<file path="src/rtl/regfile_wb_arbiter.sv">
// regfile_wb_arbiter
// Shares the single register-file write port between the ALU/CSR writeback
// path and the load-return path. Loads cannot be stalled and always win.
// ALU results that cannot be written right away wait in a small in-order FIFO
// and are drained whenever no load claims the port. Writes to x0 are dropped.
//
// Ports:
//   clk, rst             clock, asynchronous active-high reset
//   alu_valid/alu_ready  ALU result handshake (ready = FIFO not full)
//   alu_rd, alu_data     ALU destination register and result
//   ld_valid             load data returning this cycle (must be taken)
//   ld_rd, ld_data       load destination register and extended data
//   rf_we/waddr/wdata    registered register-file write port
//   rs1, rs2             decode-stage source registers
//   busy1, busy2         a write to rs1/rs2 is still pending in this block
//   stall_cnt            (WB_STALL_CNT_EN only) saturating count of cycles
//                        in which the ALU offered a result but was stalled
//
// Optional feature macro: WB_STALL_CNT_EN
module regfile_wb_arbiter #(
  parameter int XLEN  = 32,
  parameter int DEPTH = 2
) (
  input  logic            clk,
  input  logic            rst,
  input  logic            alu_valid,
  output logic            alu_ready,
  input  logic [4:0]      alu_rd,
  input  logic [XLEN-1:0] alu_data,
  input  logic            ld_valid,
  input  logic [4:0]      ld_rd,
  input  logic [XLEN-1:0] ld_data,
  output logic            rf_we,
  output logic [4:0]      rf_waddr,
  output logic [XLEN-1:0] rf_wdata,
  input  logic [4:0]      rs1,
  input  logic [4:0]      rs2,
  output logic            busy1,
  output logic            busy2
`ifdef WB_STALL_CNT_EN
  ,
  output logic [15:0]     stall_cnt
`endif
);

  localparam int PTRW = $clog2(DEPTH);
  localparam int CNTW = PTRW + 1;

  logic [PTRW-1:0] headPtr_q, tailPtr_q;
  logic [CNTW-1:0] count_q;
  logic [4:0]      rdMem_q   [DEPTH];
  logic [XLEN-1:0] dataMem_q [DEPTH];

  logic            rfWe_q, rfWe_d;
  logic [4:0]      rfWaddr_q, rfWaddr_d;
  logic [XLEN-1:0] rfWdata_q, rfWdata_d;

  logic full, empty, ldSel, aluTake, popEn, directEn, pushEn;
  logic [PTRW-1:0] scanIdx;

  // Source selection for the output stage. Loads win, then the FIFO head, and
  // only an empty FIFO lets a fresh ALU result bypass straight to the port so
  // that ALU results stay in acceptance order.
  always_comb begin
    full      = (count_q == CNTW'(DEPTH));
    empty     = (count_q == '0);
    alu_ready = !full;
    ldSel     = ld_valid && (ld_rd != 5'd0);
    aluTake   = alu_valid && !full && (alu_rd != 5'd0);
    popEn     = !ldSel && !empty;
    directEn  = !ldSel && empty && aluTake;
    pushEn    = aluTake && !directEn;

    rfWe_d    = 1'b0;
    rfWaddr_d = rfWaddr_q;
    rfWdata_d = rfWdata_q;
    if (ldSel) begin
      rfWe_d    = 1'b1;
      rfWaddr_d = ld_rd;
      rfWdata_d = ld_data;
    end else if (popEn) begin
      rfWe_d    = 1'b1;
      rfWaddr_d = rdMem_q[headPtr_q];
      rfWdata_d = dataMem_q[headPtr_q];
    end else if (directEn) begin
      rfWe_d    = 1'b1;
      rfWaddr_d = alu_rd;
      rfWdata_d = alu_data;
    end
  end

  // Output stage and FIFO bookkeeping. Pointers wrap naturally because DEPTH
  // is a power of two; a simultaneous push and pop leaves the count alone.
  always_ff @(posedge clk or posedge rst) begin
    if (rst) begin
      rfWe_q    <= 1'b0;
      rfWaddr_q <= 5'd0;
      rfWdata_q <= '0;
      headPtr_q <= '0;
      tailPtr_q <= '0;
      count_q   <= '0;
    end else begin
      rfWe_q    <= rfWe_d;
      rfWaddr_q <= rfWaddr_d;
      rfWdata_q <= rfWdata_d;
      if (pushEn) tailPtr_q <= tailPtr_q + PTRW'(1);
      if (popEn)  headPtr_q <= headPtr_q + PTRW'(1);
      case ({pushEn, popEn})
        2'b10:   count_q <= count_q + CNTW'(1);
        2'b01:   count_q <= count_q - CNTW'(1);
        default: count_q <= count_q;
      endcase
    end
  end

  // FIFO storage needs no reset: the count alone decides which slots are live.
  always_ff @(posedge clk) begin
    if (pushEn) begin
      rdMem_q[tailPtr_q]   <= alu_rd;
      dataMem_q[tailPtr_q] <= alu_data;
    end
  end

  assign rf_we    = rfWe_q;
  assign rf_waddr = rfWaddr_q;
  assign rf_wdata = rfWdata_q;

  // Hazard flags: a register is busy if the output stage is about to write it
  // or any live FIFO slot targets it. Slots are scanned relative to the head
  // so that stale entries beyond the count are ignored. x0 is never busy.
  always_comb begin
    busy1   = rfWe_q && (rfWaddr_q == rs1);
    busy2   = rfWe_q && (rfWaddr_q == rs2);
    scanIdx = '0;
    for (int i = 0; i < DEPTH; i++) begin
      scanIdx = headPtr_q + PTRW'(i);
      if (CNTW'(i) < count_q) begin
        if (rdMem_q[scanIdx] == rs1) busy1 = 1'b1;
        if (rdMem_q[scanIdx] == rs2) busy2 = 1'b1;
      end
    end
    if (rs1 == 5'd0) busy1 = 1'b0;
    if (rs2 == 5'd0) busy2 = 1'b0;
  end

`ifdef WB_STALL_CNT_EN
  logic [15:0] stallCnt_q;

  // Counts cycles the ALU was held off by a full FIFO, saturating at all-ones.
  always_ff @(posedge clk or posedge rst) begin
    if (rst) begin
      stallCnt_q <= 16'd0;
    end else if (alu_valid && full && (stallCnt_q != 16'hFFFF)) begin
      stallCnt_q <= stallCnt_q + 16'd1;
    end
  end

  assign stall_cnt = stallCnt_q;
`endif

endmodule
</file>
<file path="config.mk">
export PLATFORM = asap7
export DESIGN_NAME = regfile_wb_arbiter
export DESIGN_NICKNAME = d
export VERILOG_FILES = /design/src/rtl/regfile_wb_arbiter.sv
export SDC_FILE = /design/constraint.sdc
export NUM_CORES = 1
export LEC_CHECK = 0
export ABC_AREA = 1
export BUFFER_PORTS_ARGS = -buffer_cell BUFx4_ASAP7_75t_R
export CAP_MARGIN = 20
export CORE_MARGIN = 0.5
export CORE_UTILIZATION = 30
export CORNER = WC
export DETAILED_ROUTE_END_ITERATION = 12
export GPL_ROUTABILITY_DRIVEN = 0
export SYNTH_ARGS = -nofsm -noshare
export SYNTH_HDL_FRONTEND = slang
export SYNTH_SLANG_ARGS = --single-unit
</file>
<file path="constraint.sdc">
# times in ps, capacitances in fF
create_clock -name clk -period 530 [get_ports clk]
set_input_delay 53 -clock clk [delete_from_list [all_inputs] [get_ports clk]]
set_output_delay 53 -clock clk [all_outputs]
set_load 10 [all_outputs]
</file>
==> results of run 1 <==
==> metrics by stage <==
stage	setup WS, ps	setup TNS, ps
final	-21.9	-40.2
after floorplan	59.3	0
after global placement	18.1	0
after detailed placement	12.1	0
after global routing	-45.1	-88.0
after CTS	-23.8	-44.2
==> metal layers <==
layer  up-vias  GRT usage [%]  wire length (um)
M7           -              0                 0
M2        4603           19.1              1040
M3         362           16.6              1270
M5           0           1.78                58
M1        3327              -                 -
M4          83           2.07               168
M6           0              0                 0
==> kinds of logic after synthesis <==
family                 after synthesis  synth area share (%)
AO/OA/AOI/OAI                      331                  36.0
buffers and inverters              229                  12.6
AND/OR/NAND/NOR                    156                  13.8
flip-flops                         116                  35.2
XOR/XNOR                            16                  2.41
other                                1                0.0411
==> cell usage in the layout (no fill, tap or decap) <==
master and count:
OAI21x1 179, INVx1 166, BUFx2 155, BUFx4 128, DFFHQNx1 74, NOR2x1 57, AO21x1 53, AOI21x1 50
DFFASRHQNx1 42, TIEHIx1 42, NAND2x1 34, AND3x1 31, AOI22x1 29, BUFx10 20, OAI22x1 17, XOR2x2 13
BUFx6f 11, NAND2x2 8, AND2x2 7, BUFx3 6, NOR2x2 5, INVx2 5, INVx3 5, NAND3x1 5
NOR3x1 4, BUFx12f 4, XNOR2x2 3, OA21x2 3, BUFx5 3, AND2x4 2, AND5x1 2, BUFx24 2
BUFx4f 2, INVx8 1, OR2x2 1, INVx4 1, BUFx8 1
==> report_power, final <==
group	switching, mW	internal (mW)	leakage (nW)
clock	0.0875	0.172	119
combinational	0.575	0.352	1090
sequential	0.0584	0.380	322
total	0.721	0.904	1530
==> area by class of cell <==
class	count	area, um2
Sequential cell	116	37.5
Clock inverter	4	0.292
Inverter	174	7.86
Timing Repair Buffer	304	27.7
Tie cell	42	1.84
Multi-Input combinational cell	503	56.2
Clock buffer	28	5.57
Tap cell	138	4.02
Fill cell	1756	209
==> worst min-delay path by stage <==
stage	to	slack, ps	depth (start not counted)
global route	dataMem_q[0][12]	0.01	4
floorplan	rf_wdata[3]	61	2
finish	dataMem_q[0][0]	7	4
CTS	rf_wdata[8]	0.02	4
detailed placement	dataMem_q[0][13]	90	3
global placement	dataMem_q[0][5]	88	3
==> worst reg2reg max path: stages (launching register included) <==
cell and delay [ps]:
DFFASRHQNx1 86, BUFx6f 42, BUFx6f 33, BUFx12f 24, BUFx2 62, BUFx4f 106
NOR2x1 51, AO21x1 44, AOI22x1 26, AOI21x1 27
==> timing repair <==
item	in CTS	in global routing
resized for setup	37	3
hold buffers	125	9
pin swaps	13	4
setup endpoints to repair	2	30
endpoints found under the hold margin	128	11
gates cloned	4	0
setup buffers	8	0
==> flip-flops by register name, indices dropped and copies added, names as in the netlist <==
name / cells
count_q: 2
dataMem_q: 64
headPtr_q: 1
rdMem_q: 10
rf_waddr: 5
rf_wdata: 32
rf_we: 1
tailPtr_q: 1
==> reports/summary.md, run 1 <==
The flow ran to the end, but the final reports show violations. The final reports fail on negative setup slack. Clock tree synthesis selected as its root buffer the cell BUFx4. Compared with the post-synthesis result, the final layout area differs by 32.3%.

The later pin in the worst-skew pair is clocked with a latency of 124 ps. The first TritonRoute pass finished after 3 iterations. The routed layout has 8375 vias. The total of warnings raised by yosys was 1; the floorplan die height was 19.8 um.

After detailed routing, the number of remaining DRC violations is 0. Area of the placeable core: 350 um2. The total non-filler cell area in the finished layout was 141 um2.

The count of antenna diodes in the layout came out at 0. The library cell with the largest summed area after synthesis was DFFHQNx1. The logs give 2 for the total of endpoints with negative setup slack in the final report and 1309 for the number of non-filler instances in the completed layout.

The final critical path takes up 104% of the cycle. The tools report the core occupancy in the finished layout as 40.3%. The critical path goes through BUFx6f -> BUFx12f -> NAND2x2 -> NAND2x2 -> INVx2 -> OAI21x1 -> NOR2x1 -> NAND3x1 -> AOI21x1 -> BUFx6f. The worst-case setup margin in the final layout came out at -21.9 ps.

In this run the tightest slew margin relative to its limit is 22.6%. For the worst setup path, the data required time is 477 ps. TritonCTS built the clock tree.

The number of failing hold endpoints at the final stage is 0. Counting every instance in the synthesized netlist gives 849. Synthesis instantiated 28 different standard cells from the library. Once placement finished, the instance area stood at 123 um2. Final hold analysis gives a worst-case slack of 6.69 ps.

The last element of the critical path is busy1. The capture instance of the worst register-to-register path is rf_wdata[28]. In the global route stage, overall resource usage came out at 8.12%. After layout, the design draws a total of 1.63 mW. The leftover overflow at the end of global routing is 0. Timing would allow up to 1810 MHz. Slowest cell on the critical path: DFFASRHQNx1. The sum of buffers and inverters on the critical path is 4. The tools report the startpoint of the lowest-slack register-to-register path as headPtr_q. Entering global routing, the biggest net connects 45 pins.

The initialized floorplan defines 69 standard-cell rows. The number of cells on the worst reg-to-reg path came out at 9. The clock skew is 7.20 ps. Prevailing post-synth register cell: DFFHQNx1.

Counting along the longest clock path gives a buffer depth of 2. The worst setup path is of the flop to primary output kind. The number of flip-flops and latches in the synthesized netlist works out to 116. The leakage dissipation was 1530 nW. Setup repair after global routing could not meet its margin everywhere.

The number of cells on the critical path is 10. After legalization and detailed placement, the total HPWL measured 1.74 mm. The number of global-route vias before repair came out at 7872. By area the synthesized netlist is led by DFFHQNx1, OAI21x1, DFFASRHQNx1.

The run gives 0 as the final count of pins violating max slew. The tools report the launch point of the worst hold path as alu_data[0]. The H-tree level count was 4. Sequential element share of the synthesized area: 35.2%.

The critical path starts at headPtr_q. The run gives 1131 as the total instance count after detailed placement. The nature of the critical path endpoint is a primary output.

The most instantiated library cell after synthesis was OAI21x1. The clock drives 116 sinks. The worst-case IR drop observed on VDD is 0.00337 V. Dividing the detail-routed via count by the number of cells gives 6.40.

Of all nets on the critical path, the largest fanout is 6. Dividing the synthesized area by the synthesized cell count gives 0.125 um2. Input and output buffers added on the ports amount to 128.

After clock tree synthesis, the clock-pin slew on the worst setup and hold paths is 21 ps. The worst stage delay on the critical path is 86 ps. The class of the tightest hold or removal check was primary input to flop. The count of nets left with antenna violations once routing finished came out at 0. The net count of the finished layout is 1246. Ratio of cells with drive above 1 in the final layout: 33.0%. For the arrival time at the worst endpoint, the log shows 499 ps. The wire length after detailed routing is 2.54 mm. In this run, the number of DRC markers left after iteration 0 of detailed routing was 90. The tools report the type of element launching the critical path as a flop. In this run the cell area of the synthesized design comes to 107 um2. The die covers 394 um2.

Total I/O pin count: 129. The area share of the largest cell type after synthesis is 20.3%. Counting flops with an async set or reset pin after synthesis yields a share of 36.2%. After layout, the minimum clock period comes to 552 ps. The detail-routed net length per standard cell works out to 1.94 um. The die is 19.8 um wide.

Clock tree synthesis inserted a total of 17 buffers. The transition time at the pin with the least slew margin is 248 ps, and the starting density of the core is 30.4%. Sorting the synthesized cells by how often they occur yields OAI21x1, INVx1, DFFHQNx1, NOR2x1, AO21x1. The tools report the global-route wire length before repair as 3.98 mm. For this design the ratio of total power to cell area is 11500 nW/um2. The max-capacitance violation count was 0; the setup slack on the worst flop-to-flop path was 17 ps. Among cell families on the critical path, the largest total delay comes from buffers and inverters.
No activity file was read; power rests on OpenSTA's default activity.
==> inputs of run 2 (changes only) <==
--- a/config.mk
+++ b/config.mk
@@ -8,4 +8,4 @@
 export ABC_AREA = 1
-export BUFFER_PORTS_ARGS = -buffer_cell BUFx4_ASAP7_75t_R
 export CAP_MARGIN = 20
+export CORE_ASPECT_RATIO = 0.7
 export CORE_MARGIN = 0.5
@@ -14,2 +14,3 @@
 export DETAILED_ROUTE_END_ITERATION = 12
+export DONT_BUFFER_PORTS = 1
 export GPL_ROUTABILITY_DRIVEN = 0
==> constraint.sdc (replaced) <==
# times in ps, capacitances in fF
create_clock -name clk -period 530 [get_ports clk]
set_input_delay 0 -clock clk [delete_from_list [all_inputs] [get_ports clk]]
set_output_delay 0 -clock clk [all_outputs]
set_load 10 [all_outputs]
==> reports/summary.md, run 2 (synthesized netlist as in run 1, its figures left out) <==
The flow ran to the end, but the final reports show violations. The final reports fail on negative hold slack. The run gives 113 ps (-11 ps) as the insertion delay to the later sink of the worst-skew pair. The post-CTS clock slew at the launch and capture registers of the worst setup and hold paths was 18 ps (-3 ps); the clock skew was 8.60 ps (+1.40 ps).

The setup slack on the worst flop-to-flop path is 16 ps (about the same), and the pin count of the biggest net entering global routing is 39 (-13%). The starting DRC count in detailed routing came out at 131 (+46%). The total number of placement rows is 58 (-16%), and the total negative slack is 0 ps (+40.2 ps). Walking the worst path, the cells encountered are AND2x2 -> INVx1 -> NOR2x2 -> INVx2 -> BUFx6f -> OAI22x1 -> BUFx2 -> OAI21x1.

The number of filler instances in the final layout was 1701 (-3.1%). The top cell types in the final layout, fill and taps aside, are BUFx2, OAI21x1, INVx1. The detailed placer's ending HPWL was 1.80 mm (+3.5%); the total global-route track usage was 8.23% (+0.11 points). The ratio of cells with drive above 1 in the final layout was 38.3% (+5.3 points).

For the data required time at the worst endpoint, the log shows 606 ps (+129 ps). Floorplan die height: 16.8 um (-16%). The area of combinational cells with multiple inputs is 55.9 um2 (-0.52%), and the antenna violation net count after detailed routing is 0 (unchanged).

Area of the placeable core: 352 um2 (+0.48%). The run gives 16.0 ps (+37.9 ps) as the worst-case setup margin in the final layout. Setup repair after global routing left no endpoint under its margin.

The worst hold path belongs to the class primary input to flop. The global-route wire length before repair is 4.05 mm (+1.9%). The worst slew slack as a fraction of its limit came out at 23.5% (+0.82 points). The logs give 0 (unchanged) for the DRC violations left and 9212 (+10%) for the via total after detailed routing. The number of flip-flops under the largest register name was 64 (unchanged); the H-tree level count was 4 (unchanged). The horizontal die dimension was 23.5 um (+19%); the max-capacitance violation count was 0 (unchanged). The overall power of the completed layout is 1.67 mW (+2.4%), and the vias per cell is 6.60 (+3.1%).

Detail-routed net length per standard cell: 2.03 um (+4.5%). The slowest cell on the critical path is DFFASRHQNx1. The number of failing hold endpoints at the final stage is 1 (+1), and the synthesis-to-finish area growth is 36.3%. Root buffer cell: BUFx8.

The run gives 42.3 ps (+30.1 ps) as the setup slack after placement. The tools report the number of global-route vias before repair as 7766 (-1.3%). The TritonCTS sink count is 116 (unchanged).

The clock period minus final worst setup slack works out to 514 ps (-37.9 ps). Maximum buffer depth of the clock tree: 2 (unchanged). The leakage dissipation is 1550 nW (+1.7%). The largest fanout on the critical path is 33 (+27). The tools report the final count of pins violating max slew as 0 (unchanged).

The count of antenna diodes in the layout was 0 (unchanged). The total non-filler cell area in the finished layout was 145 um2 (+3.0%); the sum of buffers and inverters on the critical path was 4 (unchanged). The tools report the instance area at placement as 109 um2 (-11%). The critical path in this run is classified as flop to flop. The logs give -1.63 ps (-8.32 ps) for the final hold slack and 129 (unchanged) for the total I/O pin count. For the wire length after detailed routing, the log shows 2.83 mm (+11%). The family with the most delay on the worst path was buffers and inverters. TritonCTS built the clock tree. The die area was 394 um2 (+0.15%). The quantity of I/O buffers inserted on ports is 0 (-100%), and the arrival time at the worst endpoint is 590 ps (+91 ps). STA classifies the critical path startpoint as a flop. The storage element area is 37.5 um2 (unchanged). More flip-flops sit in one register than any other, and that register is dataMem_q. The share of the clock period used by the worst path after layout works out to 97.0% (-7.2 points).

The power per unit of standard cell area is 11500 nW/um2 (-0.55%), and the peak ir drop on the vdd network is 0.00421 V (+25%). STA classifies the critical path endpoint as a flop. The worst stage delay on the critical path is 131 ps (+45 ps), and the starting density of the core is 30.3% (-0.15 points). The total number of nets in the final design is 1357 (+8.9%). The leftover overflow at the end of global routing was 0 (unchanged).

Most common cell after layout, fill and taps aside: BUFx2. The number of detailed-route iterations in the first pass was 4 (+1); the total clock buffers created by CTS was 17 (unchanged). For the total of endpoints with negative setup slack in the final report, the log shows 0 (-2). The transition time at the pin with the least slew margin is 245 ps (-2.61 ps).

The tools report the maximum achievable frequency as 1950 MHz (+7.4%).
[run 2: cell types whose count changed in the layout (fill, tap and decap cells not counted), moves of 13 or more]
cell     before  now
BUFx10       20    7
BUFx2       155  403
BUFx4       128    0
BUFx16f       0   16
[run 2: tightest hold or removal path, stage by stage]
cell	delay, ps
BUFx2	23
BUFx2	26
BUFx2	26
INVx1	11
BUFx2	31
OAI21x1	14
[run 2: power breakdown]
part	leakage [nW]	switching, mW	internal [mW]	total (mW)
Combinational	1070	0.579	0.317	0.896
Clock	159	0.0969	0.231	0.328
Sequential	322	0.0615	0.381	0.443
[run 2: timing repair]
action	CTS	global route
gates cloned	1	0
gates resized for setup	6	9
endpoints found under the hold margin	143	96
setup buffers	1	2
hold buffers	204	174
pin swaps	3	3
endpoints found under the setup margin	2	2
[run 2: worst paths after layout]
path | start | endpoint | cells past startpoint
worst max-delay path | count_q[0] | rf_wdata[9] | 8
worst min-delay path | alu_data[19] | dataMem_q[1][19] | 6
worst max register to register | count_q[0] | rf_wdata[9] | 8
worst min register to register | dataMem_q[0][21] | dataMem_q[0][21] | 3
max in group asynchronous | rst | rf_waddr[0] | 5
min in group asynchronous | rst | rf_wdata[17] | 6
[run 2: area by class of cell]
| cell class | count | share of cell area (%) |
|---|---|---|
| well taps | 116 | 2.33 |
| inverters | 174 | 5.40 |
| multi-input cells | 503 | 38.5 |
| repair buffers | 415 | 21.5 |
| flip-flops and latches | 116 | 25.8 |
| tie cells | 42 | 1.27 |
| clock buffers | 30 | 5.16 |
[run 2: per-layer routing]
layer  wire length [um]  share of wire [%]  global-route usage, %  vias up
M1                    -                  -                      -     3547
M2                 1180                 42                   20.4     5003
M3                 1360                 48                   15.5      574
M4                  237                8.4                   2.91       88
M5                   55                1.9                   1.56        0
M6                    0                  0                      0        0
M7                    0                  0                      0        -
[run 2: per-stage QoR]
stage               utilization, %  std cells
finish                        41.3       1396
global route                  41.3       1396
CTS                           37.5       1220
detailed placement            31.0        984
global placement              31.0        984
floorplan                        -        890
==> inputs of run 3 (changes only) <==
--- a/config.mk
+++ b/config.mk
@@ -8,2 +8,3 @@
 export ABC_AREA = 1
+export BUFFER_PORTS_ARGS = -buffer_cell BUFx4_ASAP7_75t_R
 export CAP_MARGIN = 20
@@ -14,3 +15,2 @@
 export DETAILED_ROUTE_END_ITERATION = 12
-export DONT_BUFFER_PORTS = 1
 export GPL_ROUTABILITY_DRIVEN = 0
==> constraint.sdc (replaced) <==
# times in ps, capacitances in fF
create_clock -name clk -period 460 [get_ports clk]
set_input_delay 46 -clock clk [delete_from_list [all_inputs] [get_ports clk]]
set_output_delay 46 -clock clk [all_outputs]
set_load 10 [all_outputs]
==> reports/summary.md, run 3 (synthesized netlist as in run 1, its figures left out) <==
The run finished, with violations left. The checks that failed: negative setup slack. Antenna violation net count after detailed routing: 0 (unchanged). Maximum buffer depth of the clock tree: 2 (unchanged). For the maximum achievable frequency, the log shows 1840 MHz.

The critical path is of the flop to primary output type. The DRC violations left was 0 (unchanged). The floorplan die height was 16.8 um (unchanged); the via total after detailed routing was 8416 (-8.6%). The worst register-to-register path begins at count_q[0]. For the starting DRC count in detailed routing, the log shows 130 (-0.76%). The number of flip-flops under the largest register name was 64 (unchanged).

The number of cells on the worst reg-to-reg path works out to 10 (+2). The share of the clock period used by the worst path after layout is 118%. The post-CTS clock slew at the launch and capture registers of the worst setup and hold paths was 17 ps (about the same); the clock skew was 8.09 ps (-0.509 ps).

The count of antenna diodes in the layout was 0 (unchanged); the number of cells on the critical path was 10 (+2). The tools report the root buffer cell as BUFx8. The peak ir drop on the vdd network was 0.00320 V (-24%). The tools report the nature of the critical path endpoint as a primary output. In this design, the largest share of critical-path delay is due to simple AND/OR/NAND/NOR gates. TritonCTS built the clock tree. Setup repair after global routing could not meet its margin everywhere.

For the total of endpoints with negative setup slack in the final report, the log shows 2 (+2). The total number of placement rows is 58 (unchanged). The die area is 394 um2 (unchanged), and the vias per cell is 6.74 (+2.1%). The horizontal die dimension is 23.5 um (unchanged). The insertion delay to the later sink of the worst-skew pair was 112 ps (about the same); the total global-route track usage was 8.02% (-0.21 points).

For the detailed placer's ending HPWL, the log shows 1.84 mm (+1.9%). More flip-flops sit in one register than any other, and that register is dataMem_q. For the starting density of the core, the log shows 30.3% (unchanged). The number of failing hold endpoints at the final stage was 0 (-1).

The total number of nets in the final design is 1208 (-11%). Walking the worst path, the cells encountered are BUFx3 -> BUFx6f -> AND2x2 -> NOR2x2 -> NAND2x1 -> OAI21x1 -> NOR2x1 -> AOI21x1 -> AOI21x1 -> BUFx6f. The class of the tightest hold or removal check is primary input to flop. Largest fanout on the critical path: 6 (-82%).

The logs give 4 (unchanged) for the H-tree level count and 7609 (-2.0%) for the number of global-route vias before repair. Global-route wire length before repair: 3.98 mm (-1.8%). The logs give 352 um2 (unchanged) for the area of the placeable core and 129 (unchanged) for the total I/O pin count. Source of the critical timing path: headPtr_q. The area of combinational cells with multiple inputs is 56.0 um2 (+0.31%). Detail-routed net length per standard cell: 2.04 um (+0.79%).

The arrival time at the worst endpoint is 497 ps (-93 ps), and the pin count of the biggest net entering global routing is 43 (+10%). The synthesis-to-finish area growth was 30.3%; the core occupancy in the finished layout was 39.5% (-1.8 points). The tools report the wire length after detailed routing as 2.55 mm (-9.8%). For the max-capacitance violation count, the log shows 0 (unchanged). The endpoint identified for the worst register-to-register timing path is dataMem_q[1][4]. The number of detailed-route iterations in the first pass was 3 (-1). For the total clock buffers created by CTS, the log shows 17 (unchanged). The tools report the data required time at the worst endpoint as 414 ps (-192 ps). For the storage element area, the log shows 37.5 um2 (unchanged). The tools report the last element of the critical path as busy2.

The final count of pins violating max slew was 0 (unchanged); the power per unit of standard cell area was 13900 nW/um2 (+21%). The number of filler instances in the final layout is 1695 (-0.35%), and the worst-case setup margin in the final layout is -82.8 ps (-98.8 ps). The worst slew slack as a fraction of its limit was 30.9% (+7.4 points); the sum of buffers and inverters on the critical path was 3 (-1).

The TritonCTS sink count is 116 (unchanged). The type of element launching the critical path was a flop. The library cells used most frequently in the layout, excluding fill and tap cells, are OAI21x1, INVx1, BUFx4. The worst stage delay on the critical path works out to 87 ps (-44 ps). The setup slack after placement came out at 4.24 ps (-38.0 ps). The transition time at the pin with the least slew margin works out to 221 ps (-23.8 ps).

The library cell used most frequently in the layout, excluding fill and tap cells, is OAI21x1. For the finished layout, the period the worst path requires is 543 ps. The leakage dissipation was 1530 nW (-1.5%).

Setup slack on the worst flop-to-flop path: 15 ps (about the same). The quantity of I/O buffers inserted on ports works out to 128 (+128). The slowest cell on the critical path is DFFASRHQNx1. The leftover overflow at the end of global routing is 0 (unchanged). The ratio of cells with drive above 1 in the final layout came out at 30.6% (-7.7 points).
## run 3: area by class of cell
class	count	share of cell area (%)
Tap cell	116	2.44
Tie cell	42	1.32
Inverter	174	5.63
Timing Repair Buffer	266	18.1
Sequential cell	116	27.0
Multi-Input combinational cell	503	40.4
Clock buffer	31	5.08
Clock inverter	1	0.0525
## run 3: how the worst min path moves through the flow
stage,startpoint,to,slack [ps],cells after the start
after floorplan,alu_data[3],rf_wdata[3],54,2
after global placement,dataMem_q[0][6],dataMem_q[0][6],88,3
after detailed placement,dataMem_q[0][2],dataMem_q[0][2],89,3
after CTS,ld_data[24],rf_wdata[24],0.5,4
after global routing,ld_data[18],rf_wdata[18],1,4
final,ld_data[23],rf_wdata[23],4,4
## run 3: through the flow
step                      hold slack (ps)  instances  power [mW]  setup TNS (ps)  instance area [um2]
after floorplan                      53.6        890        1.36            -227                  108
final                                4.13       1249        1.93            -163                  139
after global placement               88.4       1122        1.53               0                  124
after CTS                           0.490       1244        1.92            -160                  138
after detailed placement             89.4       1122        1.53               0                  124
after global routing                 1.11       1249        2.00            -226                  139
## run 3: worst min-delay path, stage by stage
cell and delay, ps:
BUFx2 23, BUFx4 38, AOI22x1 16, AOI21x1 15
## run 3: what timing repair did
action | 4_1_cts | 5_1_grt
gates resized for setup | 20 | 11
hold buffers | 84 | 1
setup endpoints to repair | 3 | 15
pin swaps | 10 | 6
cloned | 2 | 1
setup buffers | 4 | 3
hold endpoints to repair | 124 | 1
## run 3: report_power, final
part           internal, mW  switching, mW
registers             0.439         0.0682
logic                 0.399          0.662
clock network         0.245          0.110
## run 3: layer usage
layer	vias up	part of all wire, %	wire (um)	track usage [%]
M1	3251	-	-	-
M2	4603	45	1140	21.1
M3	473	44	1130	14.2
M4	89	8.9	226	2.44
M5	0	2.1	54	1.73
M6	0	0	0	0
M7	-	0	0	0
